### config.mk
export PLATFORM = ihp-sg13g2
export DESIGN_NAME = ir_tx_flat
export DESIGN_NICKNAME = d
export VERILOG_FILES = /design/src/rtl/ir_pkg.sv /design/src/rtl/ir_tx_if.sv /design/src/rtl/ir_carrier_gen.sv /design/src/rtl/ir_tx.sv /design/src/flat_wrapper.sv
export SDC_FILE = /design/constraint.sdc
export NUM_CORES = 1
export LEC_CHECK = 0
export BUFFER_PORTS_ARGS = -buffer_cell sg13g2_buf_2
export CAP_MARGIN = 10
export CORE_MARGIN = 20
export CORE_UTILIZATION = 55
export CTS_CLUSTER_DIAMETER = 80
export CTS_CLUSTER_SIZE = 7
export DETAILED_ROUTE_END_ITERATION = 7
export PLACE_DENSITY = 0.77
export SLEW_MARGIN = 20
export SYNTH_ARGS = -nofsm -noshare
export SYNTH_HDL_FRONTEND = slang
export SYNTH_SLANG_ARGS = --single-unit
export TNS_END_PERCENT = 100
### constraint.sdc
create_clock -name clk_i -period 4.6 [get_ports clk_i]
set_clock_uncertainty 0.1 [all_clocks]
set_input_delay 0.46 -clock clk_i [delete_from_list [all_inputs] [get_ports clk_i]]
set_output_delay 0.46 -clock clk_i [all_outputs]
set_load 0.005 [all_outputs]
### src/rtl/ir_pkg.sv
// Shared NEC infrared definitions for the IR transmit and receive paths:
// nominal segment lengths at 50 MHz, the receiver's acceptance windows,
// carrier timing and the one-hot transmitter state encoding.
package ir_pkg;

  // Nominal NEC segment lengths in 50 MHz clock cycles
  localparam int NEC_LEAD_MARK_CYC  = 450000;  // 9 ms
  localparam int NEC_LEAD_SPACE_CYC = 225000;  // 4.5 ms
  localparam int NEC_BURST_CYC      = 28000;   // 560 us
  localparam int NEC_ZERO_SPACE_CYC = 28000;   // 560 us
  localparam int NEC_ONE_SPACE_CYC  = 84500;   // 1.69 ms
  localparam int NEC_GAP_CYC        = 500000;  // 10 ms

  // Receiver acceptance windows (roughly +/-20 % around nominal)
  localparam int NEC_LEAD_MARK_MIN  = 360000;
  localparam int NEC_LEAD_MARK_MAX  = 540000;
  localparam int NEC_LEAD_SPACE_MIN = 180000;
  localparam int NEC_LEAD_SPACE_MAX = 270000;
  localparam int NEC_BURST_MIN      = 22400;
  localparam int NEC_BURST_MAX      = 33600;
  localparam int NEC_ZERO_SPACE_MIN = 22400;
  localparam int NEC_ZERO_SPACE_MAX = 33600;
  localparam int NEC_ONE_SPACE_MIN  = 67600;
  localparam int NEC_ONE_SPACE_MAX  = 101400;

  // ~38 kHz carrier with roughly 1/3 duty
  localparam int NEC_CARRIER_DIV    = 1316;
  localparam int NEC_CARRIER_HIGH   = 439;

  // Transmitter states, one-hot like the receiver FSM
  typedef enum logic [6:0] {
    S_IDLE       = 7'b0000001,
    S_LEAD_MARK  = 7'b0000010,
    S_LEAD_SPACE = 7'b0000100,
    S_BIT_MARK   = 7'b0001000,
    S_BIT_SPACE  = 7'b0010000,
    S_STOP_MARK  = 7'b0100000,
    S_GAP        = 7'b1000000
  } ir_tx_state_e;

  // Larger of two integers, for sizing counters from timing parameters
  function automatic int ir_max(input int a, input int b);
    return (a > b) ? a : b;
  endfunction

endpackage

### src/rtl/ir_tx_if.sv
// Frame request channel into the IR transmitter: address and command
// qualified by a valid/ready handshake.
interface ir_tx_if;
  logic       valid_i;
  logic       ready_o;
  logic [7:0] addr_i;
  logic [7:0] cmd_i;

  // Requester side
  modport master (
    output valid_i,
    output addr_i,
    output cmd_i,
    input  ready_o
  );

  // Transmitter side
  modport slave (
    input  valid_i,
    input  addr_i,
    input  cmd_i,
    output ready_o
  );
endinterface

### src/rtl/ir_carrier_gen.sv
// Carrier generator for the modulated LED drive. The period counter free-runs
// 0..CARRIER_DIV-1 and is forced back to 0 whenever a mark begins, so every
// mark opens with the high part of the carrier. carrier_o is registered and
// reflects the cycle the counter is entering.
module ir_carrier_gen
  import ir_pkg::*;
#(
  parameter int CARRIER_DIV  = NEC_CARRIER_DIV,
  parameter int CARRIER_HIGH = NEC_CARRIER_HIGH
) (
  input  logic clk_i,
  input  logic rst_i,
  input  logic restart_i,  // next cycle is the first cycle of a mark
  input  logic en_i,       // next cycle is inside a mark
  output logic carrier_o
);

  localparam int CW = (CARRIER_DIV > 1) ? $clog2(CARRIER_DIV) : 1;
  localparam logic [CW-1:0] LAST_CNT  = CW'(CARRIER_DIV - 1);
  localparam logic [CW:0]   HIGH_CNT  = (CW + 1)'(CARRIER_HIGH);

  logic [CW-1:0] cnt_q;
  logic [CW-1:0] cnt_d;

  // Next carrier phase: wrap at the end of the period, restart at a mark
  always_comb begin
    cnt_d = cnt_q + 1'b1;
    if (restart_i || (cnt_q == LAST_CNT)) begin
      cnt_d = '0;
    end
  end

  // Phase counter and gated carrier output
  always_ff @(posedge clk_i or posedge rst_i) begin
    if (rst_i) begin
      cnt_q     <= '0;
      carrier_o <= 1'b0;
    end else begin
      cnt_q     <= cnt_d;
      carrier_o <= en_i && ({1'b0, cnt_d} < HIGH_CNT);
    end
  end

endmodule

### src/rtl/ir_tx.sv
// NEC infrared frame transmitter. A request latches {addr, ~addr, cmd, ~cmd}
// and the frame is sent MSB-first as leader mark/space, 32 pulse-distance
// bits, a stop mark and a minimum idle gap. ir_o is the demodulated envelope
// (mark = 0); ir_mod_o is the carrier-gated LED drive (1 = LED on).
module ir_tx
  import ir_pkg::*;
#(
  parameter int LEAD_MARK_CYC  = NEC_LEAD_MARK_CYC,
  parameter int LEAD_SPACE_CYC = NEC_LEAD_SPACE_CYC,
  parameter int BURST_CYC      = NEC_BURST_CYC,
  parameter int ZERO_SPACE_CYC = NEC_ZERO_SPACE_CYC,
  parameter int ONE_SPACE_CYC  = NEC_ONE_SPACE_CYC,
  parameter int GAP_CYC        = NEC_GAP_CYC,
  parameter int CARRIER_DIV    = NEC_CARRIER_DIV,
  parameter int CARRIER_HIGH   = NEC_CARRIER_HIGH
) (
  input  logic      clk_i,
  input  logic      rst_i,
  ir_tx_if.slave    req,
  output logic      ir_o,
  output logic      ir_mod_o,
  output logic      done_o
);

  // Segment counter must hold the longest segment length minus one
  localparam int MAX_SEG = ir_max(ir_max(ir_max(LEAD_MARK_CYC, LEAD_SPACE_CYC),
                                         ir_max(BURST_CYC, ZERO_SPACE_CYC)),
                                  ir_max(ONE_SPACE_CYC, GAP_CYC));
  localparam int CNT_W   = $clog2(MAX_SEG + 1);

  localparam logic [CNT_W-1:0] LEAD_MARK_LAST  = CNT_W'(LEAD_MARK_CYC - 1);
  localparam logic [CNT_W-1:0] LEAD_SPACE_LAST = CNT_W'(LEAD_SPACE_CYC - 1);
  localparam logic [CNT_W-1:0] BURST_LAST      = CNT_W'(BURST_CYC - 1);
  localparam logic [CNT_W-1:0] ZERO_LAST       = CNT_W'(ZERO_SPACE_CYC - 1);
  localparam logic [CNT_W-1:0] ONE_LAST        = CNT_W'(ONE_SPACE_CYC - 1);
  localparam logic [CNT_W-1:0] GAP_LAST        = CNT_W'(GAP_CYC - 1);

  ir_tx_state_e     state_q;
  logic [CNT_W-1:0] cnt_q;
  logic [4:0]       bit_cnt_q;
  logic [31:0]      frame_q;

  logic [CNT_W-1:0] seg_last;
  logic             seg_end;
  logic             accept;
  logic             in_mark;
  logic             enter_mark;
  logic             mark_next;

  // Last counter value of the segment the current state is timing
  always_comb begin
    seg_last = '0;
    case (state_q)
      S_LEAD_MARK:             seg_last = LEAD_MARK_LAST;
      S_LEAD_SPACE:            seg_last = LEAD_SPACE_LAST;
      S_BIT_MARK, S_STOP_MARK: seg_last = BURST_LAST;
      S_BIT_SPACE:             seg_last = frame_q[31] ? ONE_LAST : ZERO_LAST;
      S_GAP:                   seg_last = GAP_LAST;
      default:                 seg_last = '0;
    endcase
  end

  assign seg_end = (cnt_q == seg_last);
  assign accept  = req.valid_i && req.ready_o;
  assign in_mark = (state_q == S_LEAD_MARK) || (state_q == S_BIT_MARK) ||
                   (state_q == S_STOP_MARK);

  // A mark begins after an accepted request or at the end of any space that
  // is followed by a mark (leader space, every bit space).
  assign enter_mark = accept ||
                      (seg_end && ((state_q == S_LEAD_SPACE) || (state_q == S_BIT_SPACE)));
  assign mark_next  = enter_mark || (in_mark && !seg_end);

  // Frame sequencer with registered envelope, ready and done outputs
  always_ff @(posedge clk_i or posedge rst_i) begin
    if (rst_i) begin
      state_q     <= S_IDLE;
      cnt_q       <= '0;
      bit_cnt_q   <= '0;
      frame_q     <= '0;
      ir_o        <= 1'b1;
      done_o      <= 1'b0;
      req.ready_o <= 1'b1;
    end else begin
      ir_o   <= !mark_next;
      done_o <= 1'b0;
      cnt_q  <= cnt_q + 1'b1;
      case (state_q)
        S_IDLE: begin
          cnt_q       <= '0;
          req.ready_o <= 1'b1;
          if (accept) begin
            frame_q     <= {req.addr_i, ~req.addr_i, req.cmd_i, ~req.cmd_i};
            bit_cnt_q   <= '0;
            state_q     <= S_LEAD_MARK;
            req.ready_o <= 1'b0;
          end
        end
        S_LEAD_MARK: begin
          if (seg_end) begin
            cnt_q   <= '0;
            state_q <= S_LEAD_SPACE;
          end
        end
        S_LEAD_SPACE: begin
          if (seg_end) begin
            cnt_q   <= '0;
            state_q <= S_BIT_MARK;
          end
        end
        S_BIT_MARK: begin
          if (seg_end) begin
            cnt_q   <= '0;
            state_q <= S_BIT_SPACE;
          end
        end
        S_BIT_SPACE: begin
          if (seg_end) begin
            cnt_q     <= '0;
            frame_q   <= {frame_q[30:0], 1'b0};
            bit_cnt_q <= bit_cnt_q + 5'd1;
            state_q   <= (bit_cnt_q == 5'd31) ? S_STOP_MARK : S_BIT_MARK;
          end
        end
        S_STOP_MARK: begin
          if (seg_end) begin
            cnt_q   <= '0;
            state_q <= S_GAP;
            done_o  <= 1'b1;
          end
        end
        S_GAP: begin
          if (seg_end) begin
            cnt_q       <= '0;
            state_q     <= S_IDLE;
            req.ready_o <= 1'b1;
          end
        end
        default: begin
          cnt_q       <= '0;
          state_q     <= S_IDLE;
          req.ready_o <= 1'b1;
        end
      endcase
    end
  end

  ir_carrier_gen #(
    .CARRIER_DIV  (CARRIER_DIV),
    .CARRIER_HIGH (CARRIER_HIGH)
  ) u_carrier (
    .clk_i     (clk_i),
    .rst_i     (rst_i),
    .restart_i (enter_mark),
    .en_i      (mark_next),
    .carrier_o (ir_mod_o)
  );

endmodule
### src/flat_wrapper.sv
// flat-port wrapper written by rule: the top's interface ports become plain ports
module ir_tx_flat import ir_pkg::*;
#(
  parameter int LEAD_MARK_CYC  = NEC_LEAD_MARK_CYC,
  parameter int LEAD_SPACE_CYC = NEC_LEAD_SPACE_CYC,
  parameter int BURST_CYC      = NEC_BURST_CYC,
  parameter int ZERO_SPACE_CYC = NEC_ZERO_SPACE_CYC,
  parameter int ONE_SPACE_CYC  = NEC_ONE_SPACE_CYC,
  parameter int GAP_CYC        = NEC_GAP_CYC,
  parameter int CARRIER_DIV    = NEC_CARRIER_DIV,
  parameter int CARRIER_HIGH   = NEC_CARRIER_HIGH
)
  (clk_i, rst_i, ir_o, ir_mod_o, done_o, req_valid_i, req_addr_i, req_cmd_i, req_ready_o);
  ir_tx_if req_i ();
  input  logic clk_i;
  input  logic rst_i;
  output logic ir_o;
  output logic ir_mod_o;
  output logic done_o;
  input wire logic [$bits(req_i.valid_i)-1:0] req_valid_i;
  input wire logic [$bits(req_i.addr_i)-1:0] req_addr_i;
  input wire logic [$bits(req_i.cmd_i)-1:0] req_cmd_i;
  output wire logic [$bits(req_i.ready_o)-1:0] req_ready_o;
  assign req_i.valid_i = req_valid_i;
  assign req_i.addr_i = req_addr_i;
  assign req_i.cmd_i = req_cmd_i;
  assign req_ready_o = req_i.ready_o;
  ir_tx #(.LEAD_MARK_CYC(LEAD_MARK_CYC), .LEAD_SPACE_CYC(LEAD_SPACE_CYC), .BURST_CYC(BURST_CYC), .ZERO_SPACE_CYC(ZERO_SPACE_CYC), .ONE_SPACE_CYC(ONE_SPACE_CYC), .GAP_CYC(GAP_CYC), .CARRIER_DIV(CARRIER_DIV), .CARRIER_HIGH(CARRIER_HIGH)) u_core (.clk_i(clk_i), .rst_i(rst_i), .req(req_i), .ir_o(ir_o), .ir_mod_o(ir_mod_o), .done_o(done_o));
endmodule
==> summary.txt, run 1 <==
Synth
  – Post-synthesis instance area: between 8000 and 9000 um^2
  – Yosys Warn Count: 1
  – Count of cell types in the netlist: 32
  – Synth Net Count: 510
  – Seq/Total Area, Yosys: a little under half
  – Top cell type's share of synthesized area: a little under half
  – Simple-gate share of the synthesized area: roughly 24%
  – Post-synthesis mux area share: under 10%
  – Post-synth top flop: dfrbpq_1
  – Post-synth top cells: dfrbpq_1 (78), nand2_1 (58), nor2_1 (50)
  – Cell with the most instances after synthesis: dfrbpq_1
  – Mean Syn Cell Area: 16.3 um^2
  – Post-synthesis compound-gate area fraction: slightly above 10%
  – Largest family of logic cells by synthesized area: simple AND/OR/NAND/NOR gates
  – Most area-consuming cells after synthesis: dfrbpq_1 (48%), nand2_1 (5.3%), mux2_1 (4.5%)
  – Yosys top cell by area: dfrbpq_1
  – Xor/xnor share of the synthesized area: 5.79%
  – Seq cells post-synth: a little under 80
  – Cells after synthesis: ~490

Global routing
  – Largest net degree at the start of global routing: 17
  – Global-route wire length before repair: 21.6 mm
  – Number of global-route vias before repair: 3609
  – Initial antenna violation count: 0
  – Total congestion overflow: 0
  – All-Layer GR Usage: 7.05%

Cells and area
  – Register area: between 3000 and 4000 um^2
  – Finished Core Util: between 50% and 60%
  – Antenna Cells: 0
  – Share of cells above drive strength 1: under 10%
  – Multi-input logic area: 3600 um^2
  – Synth-to-layout area growth: 5.32%
  – Final instance area: 8440 um^2
  – Fillcell total: 756
  – Final #Nets: between 500 and 600

Clock tree
  – Post-CTS sizing: 0
  – CTS sink cnt: a little under 80
  – CTS Buf Count: 17
  – Clock Pin Slew Worst Setup and Hold Paths: roughly 0.04 ns
  – CTS Root Buffer Type: buf_4
  – Setup Fix Bufs, Post-CTS: 0
  – TritonCTS clock tree: done
  – Clk buf depth: 2
  – H-Tree Depth: 4
  – Hold-fix buffers, CTS: 0
  – Clk Latency, worst-skew pair: approximately 0.33 ns

Floorplan
  – Io pins: 23
  – DIE AREA: roughly 26000 um^2
  – Die Span Y: approximately 160 um
  – # Taps: 0
  – Rows: 31
  – Core box area: 14100 um^2
  – Die Wd: around 160 um
  – Initial Util: 56.8%

Route
  – Metal3 wire length: roughly 5.7 mm
  – DRT antenna net count: 0
  – Wire per inst: 24.2 um
  – Vias/cell: about 6.5
  – Starting DRT DRC Count: 253
  – Detailed Route WL: approximately 13 mm
  – Via count: about 3500
  – Metal4 routed WL: between 400 and 500 um
  – Routed length on Metal2: about 6.7 mm
  – Post-route DRC: 0
  – DRT Pass-1 Iters: 4

Worst setup path
  – Crit Path Class: register to register
  – Required time of the critical path: 4.71 ns
  – Worst Setup Start Kind: register
  – CP max FO: 8
  – Critical Path AT: 2.94 ns
  – Crit path capture type: register

Flow run
  – Max_cap viols: 0

Power
  – Pwr/cell area: about 160 nW/um^2
  – P_leak: roughly 400 nW
  – Peak supply drop: ~1.9 mV

Timing
  – Final slew viol count: 0
  – Min Tclk post-route: roughly 2.8 ns
  – Tcrit/Tclk final: between 60% and 70%
  – Setup violators final: 0
  – Max Clk Rate: around 0.35 GHz
  – Final Worst Setup Slack: between 1.5 and 2 ns
  – Final hold viol count: 0
  – Setup TNS: 0 ns
  – Worst-Margin Slew: roughly 0.44 ns
  – RSZ-0062 raised after global routing: false
  – Slew margin rel.: ~82%
  – Max-fanout violation count: 1

Place
  – Setup Slack @ Placement: 1.80 ns
  – Area after DPL: between 8000 and 9000 um^2
  – Estimated wirelength of the detail-placed design: 9.71 mm
  – Port bufs: 22
  – Gp weighted congestion: 0.472

Run status
  – Violated checks: fanout limit
  – Run status: finished with violations

Worst hold path
  – Min-Delay Path Class: input port to register
[through the flow]
stage	total power [mW]	hold slack [ns]	std cells
3_5_place_dp	0.882	0.195	512
3_3_place_gp	0.882	0.186	512
2_1_floorplan	0.874	0.177	491
4_1_cts	1.32	0.175	531
5_1_grt	1.35	0.165	531
6_report	1.31	0.191	531
[final cells by class]
cell class              count  area share, %
clock buffers              17           4.64
clock inverters             2          0.129
inverters                  31           2.00
multi-input cells         347           42.7
flip-flops and latches     78           45.3
repair buffers             56           5.29
[layer usage]
metal | track usage (%) | vias up | share of wire (%)
Metal5 | 0 | - | 0.19
Metal4 | 0 | 5 | 3.7
Metal3 | 11.1 | 95 | 44
Metal2 | 17.9 | 1561 | 52
Metal1 | - | 1808 | -
[state kept, by name, indices dropped and copies added, names as in the netlist]
signal	flops
u_core.bit_cnt_q	5
u_core.cnt_q	19
u_core.done_o	1
u_core.frame_q	32
u_core.ir_o	1
u_core.req.ready_o	1
u_core.state_q	7
u_core.u_carrier.carrier_o	1
u_core.u_carrier.cnt_q	11
[cells in the final DEF (no fill, tap or decap), types with 22 or more instances in the layout]
cell type  instances
a21oi_1           25
and2_1            29
buf_1             34
buf_2             22
dfrbpq_1          78
inv_1             33
nand2_1           58
nor2_1            50
[report_power, final]
group	switching [mW]	internal (mW)
Clock	0.173	0.263
Sequential	0	0.858
Combinational	0.0106	0.00523
[critical path, cell delays in order (launching register included)]
cell and delay (ns):
dfrbpq_1 0.19, buf_1 0.15, or2_1 0.19, or4_1 0.17, nand4_1 0.29, or4_1 0.26, a221oi_1 0.18, nand4_1 0.37
buf_1 0.21, buf_1 0.19, buf_1 0.19, mux2_1 0.17, nand2_1 0.04
[cell families (layout without fill, tap and decap cells)]
| family | Yosys count | count (layout) |
|---|---|---|
| compound gates | 76 | 76 |
| mux | 20 | 20 |
| simple gates | 219 | 219 |
| flops | 78 | 78 |
| buf+inv | 66 | 106 |
| xor+xnor | 32 | 32 |
[worst paths after layout]
check / from / endpoint / slack [ns] / cells after the start
worst max-delay path: u_core.state_q[2] / u_core.frame_q[30] / 1.77 / 12
min in group asynchronous: rst_i / u_core.frame_q[10] / 0.37 / 2
worst max register to register: u_core.state_q[2] / u_core.frame_q[30] / 1.77 / 12
worst min-delay path: req_cmd_i[1] / u_core.frame_q[1] / 0.19 / 2
max in group asynchronous: rst_i / u_core.cnt_q[1] / 3.22 / 5
worst min register to register: u_core.frame_q[16] / u_core.frame_q[17] / 0.20 / 2
Note: power is estimated with default switching activity, not from simulation.
==> inputs of run 2 (changes only) <==
PLACE_DENSITY = 0.8   (was 0.77)
clock period = 2.44 ns   (was 4.6 ns; I/O delays follow)
==> run 2 against run 1 <==
Net effect:
- the flow still finishes with violations (fanout limit)
- non-clock buffer count is 17 higher
- largest cell class unchanged
- global-route usage barely moved
- register-to-register slack got worse by 1.6 ns
- largest power group unchanged
==> summary.txt, run 2 (synthesized netlist as in run 1, its figures left out) <==
Run status
  – Run status: finished with violations
  – Violated checks: fanout limit

Worst setup path
  – Slowest CP cell: dfrbpq_1
  – Crit path cell chain: buf_1, nor2b_1, nand3_1, nand4_1, buf_1, buf_1, o21ai_1, a221oi_1, nand4_1, buf_2, buf_1, buf_2, o21ai_1, nand3_1
  – R2R setup slack: 0.13 ns
  – Worst R2R End: u_core.bit_cnt_q[2]
  – R2R depth: 14
  – Critical Path AT: approximately 2.4 ns
  – Required time of the critical path: roughly 2.6 ns
  – Crit Path Class: register to register
  – Buf/Inv on CP: 6
  – Crit path from: u_core.state_q[1]
  – Delay-heaviest family, CP: buffers and inverters
  – Worst r2r src: u_core.state_q[1]
  – Worst Setup Start Kind: register
  – CP peak stage delay: between 0.2 and 0.3 ns
  – CP max FO: 8
  – Crit path capture type: register
  – Most used cell, CP: buf_1

Global routing
  – Number of global-route vias before repair: between 3000 and 4000
  – Initial antenna violation count: 0
  – Total congestion overflow: 0
  – Largest net degree at the start of global routing: 17
  – All-Layer GR Usage: 7.09%
  – Global-route wire length before repair: roughly 22 mm

Floorplan
  – Initial Util: between 50% and 60%
  – Io pins: 23
  – # Taps: 0
  – Core box area: ~14000 um^2
  – DIE AREA: between 20000 and 30000 um^2
  – Die Span Y: approximately 160 um
  – Rows: 31
  – Die Wd: roughly 160 um

Route
  – Vias/cell: approximately 6.5
  – Starting DRT DRC Count: about 200
  – Wire per inst: 23.6 um
  – Via count: 3537
  – DRT antenna net count: 0
  – Post-route DRC: 0
  – Detailed Route WL: between 10 and 15 mm
  – DRT Pass-1 Iters: 4

Clock tree
  – CTS Buf Count: 17
  – Clk buf depth: 2
  – CTS Root Buffer Type: buf_4
  – CTS sink cnt: 78
  – Clock Pin Slew Worst Setup and Hold Paths: ~0.030 ns
  – TritonCTS clock tree: done
  – Clk Latency, worst-skew pair: roughly 0.34 ns
  – H-Tree Depth: 4

Worst hold path
  – HP Start: req_cmd_i[4]
  – Hold Crit Depth: 3
  – Hold worst-path end: u_core.frame_q[4]
  – Min-Delay Path Class: input port to register

Place
  – Setup Slack @ Placement: between 0.03 and 0.04 ns
  – Gp weighted congestion: 0.472
  – Port bufs: 22
  – Inst Count DP: ~520
  – Area after DPL: 8130 um^2
  – Estimated wirelength of the detail-placed design: ~10 mm

Cells and area
  – Most frequent cells in the layout: dfrbpq_1 (78), nand2_1 (58), nor2_1 (50)
  – Commonest non-fill, non-tap cell in the layout: dfrbpq_1
  – Fillcell total: 715
  – Antenna Cells: 0
  – Most flops, register: u_core.frame_q
  – Synth-to-layout area growth: 7.56%
  – Max reg flops: 32
  – Final #Nets: roughly 570
  – Largest regs: u_core.frame_q (32), u_core.cnt_q (19), u_core.u_carrier.cnt_q (11)
  – Final Non-Filler Cells: about 550
  – Share of cells above drive strength 1: 8.94%
  – Final instance area: 8620 um^2

Timing
  – Min Tclk post-route: around 2.3 ns
  – Max Clk Rate: 0.433 GHz
  – Final Worst Setup Slack: between 0.1 and 0.15 ns
  – Setup violators final: 0
  – Final slew viol count: 0
  – Max-fanout violation count: 1
  – Tcrit/Tclk final: 94.8%
  – Slew margin rel.: between 80% and 90%
  – Worst-Margin Slew: between 0.2 and 0.3 ns
  – Final hold viol count: 0

Flow run
  – Max_cap viols: 0

Power
  – Peak supply drop: 4.47 mV
  – P_leak: approximately 390 nW
  – Pwr/cell area: between 200 and 300 nW/um^2
## run 2: cell count changes in the layout (fill, tap and decap cells not counted)
cell           previous run  this run
buf_1                    34        43
buf_2                    22        26
buf_8                    16        17
dlygate4sd3_1             0         3
nand2b_1                  8         7
nand2b_2                  0         1
## run 2: what timing repair did
| item | in CTS | in global routing |
|---|---|---|
| hold buffers | 3 | 0 |
| endpoints found under the setup margin | 0 | 29 |
| resized for setup | 0 | 2 |
| setup buffers | 0 | 5 |
| hold endpoints to repair | 3 | 0 |
## run 2: area by class of cell
class,count,area (um^2),share of cell area (%)
multi-input combinational,347,3610,41.9
clock inverter,2,10.9,0.126
timing repair buffer,73,621,7.20
sequential,78,3820,44.3
inverter,31,169,1.96
clock buffer,17,392,4.55
## run 2: power breakdown
| part | switching [mW] | internal (mW) |
|---|---|---|
| sequential | 0 | 1.62 |
| clock | 0.318 | 0.496 |
| combinational | 0.0203 | 0.0131 |
## run 2: worst max path at each step
stage,cells after the start,endpoint
finish,14,u_core.bit_cnt_q[2]
global route,14,u_core.frame_q[21]
CTS,11,u_core.frame_q[21]
detailed placement,11,u_core.frame_q[21]
global placement,11,u_core.bit_cnt_q[1]
floorplan,15,u_core.frame_q[3]
## run 2: worst min-delay path, cell delays in order
cell      delay, ns
buf_2          0.05
and2_1         0.09
a221oi_1       0.04
## run 2: per-layer routing
layer | wire, um | up-vias | global-route usage [%]
Metal2 | 6900 | 1611 | 18.3
Metal5 | 24 | - | 0
Metal4 | 507 | 2 | 0
Metal1 | - | 1836 | -
Metal3 | 5490 | 88 | 10.9
## run 2: metrics by stage
step           power [mW]  util (%)  hold slack [ns]  TNS, ns
5_1_grt              2.53      61.1         0.000859   -0.147
3_3_place_gp         1.66      57.6            0.187        0
2_1_floorplan        1.65         -            0.177        0
3_5_place_dp         1.66      57.6            0.194        0
4_1_cts              2.48      60.8          0.00195        0
6_report             2.47      61.1           0.0163        0
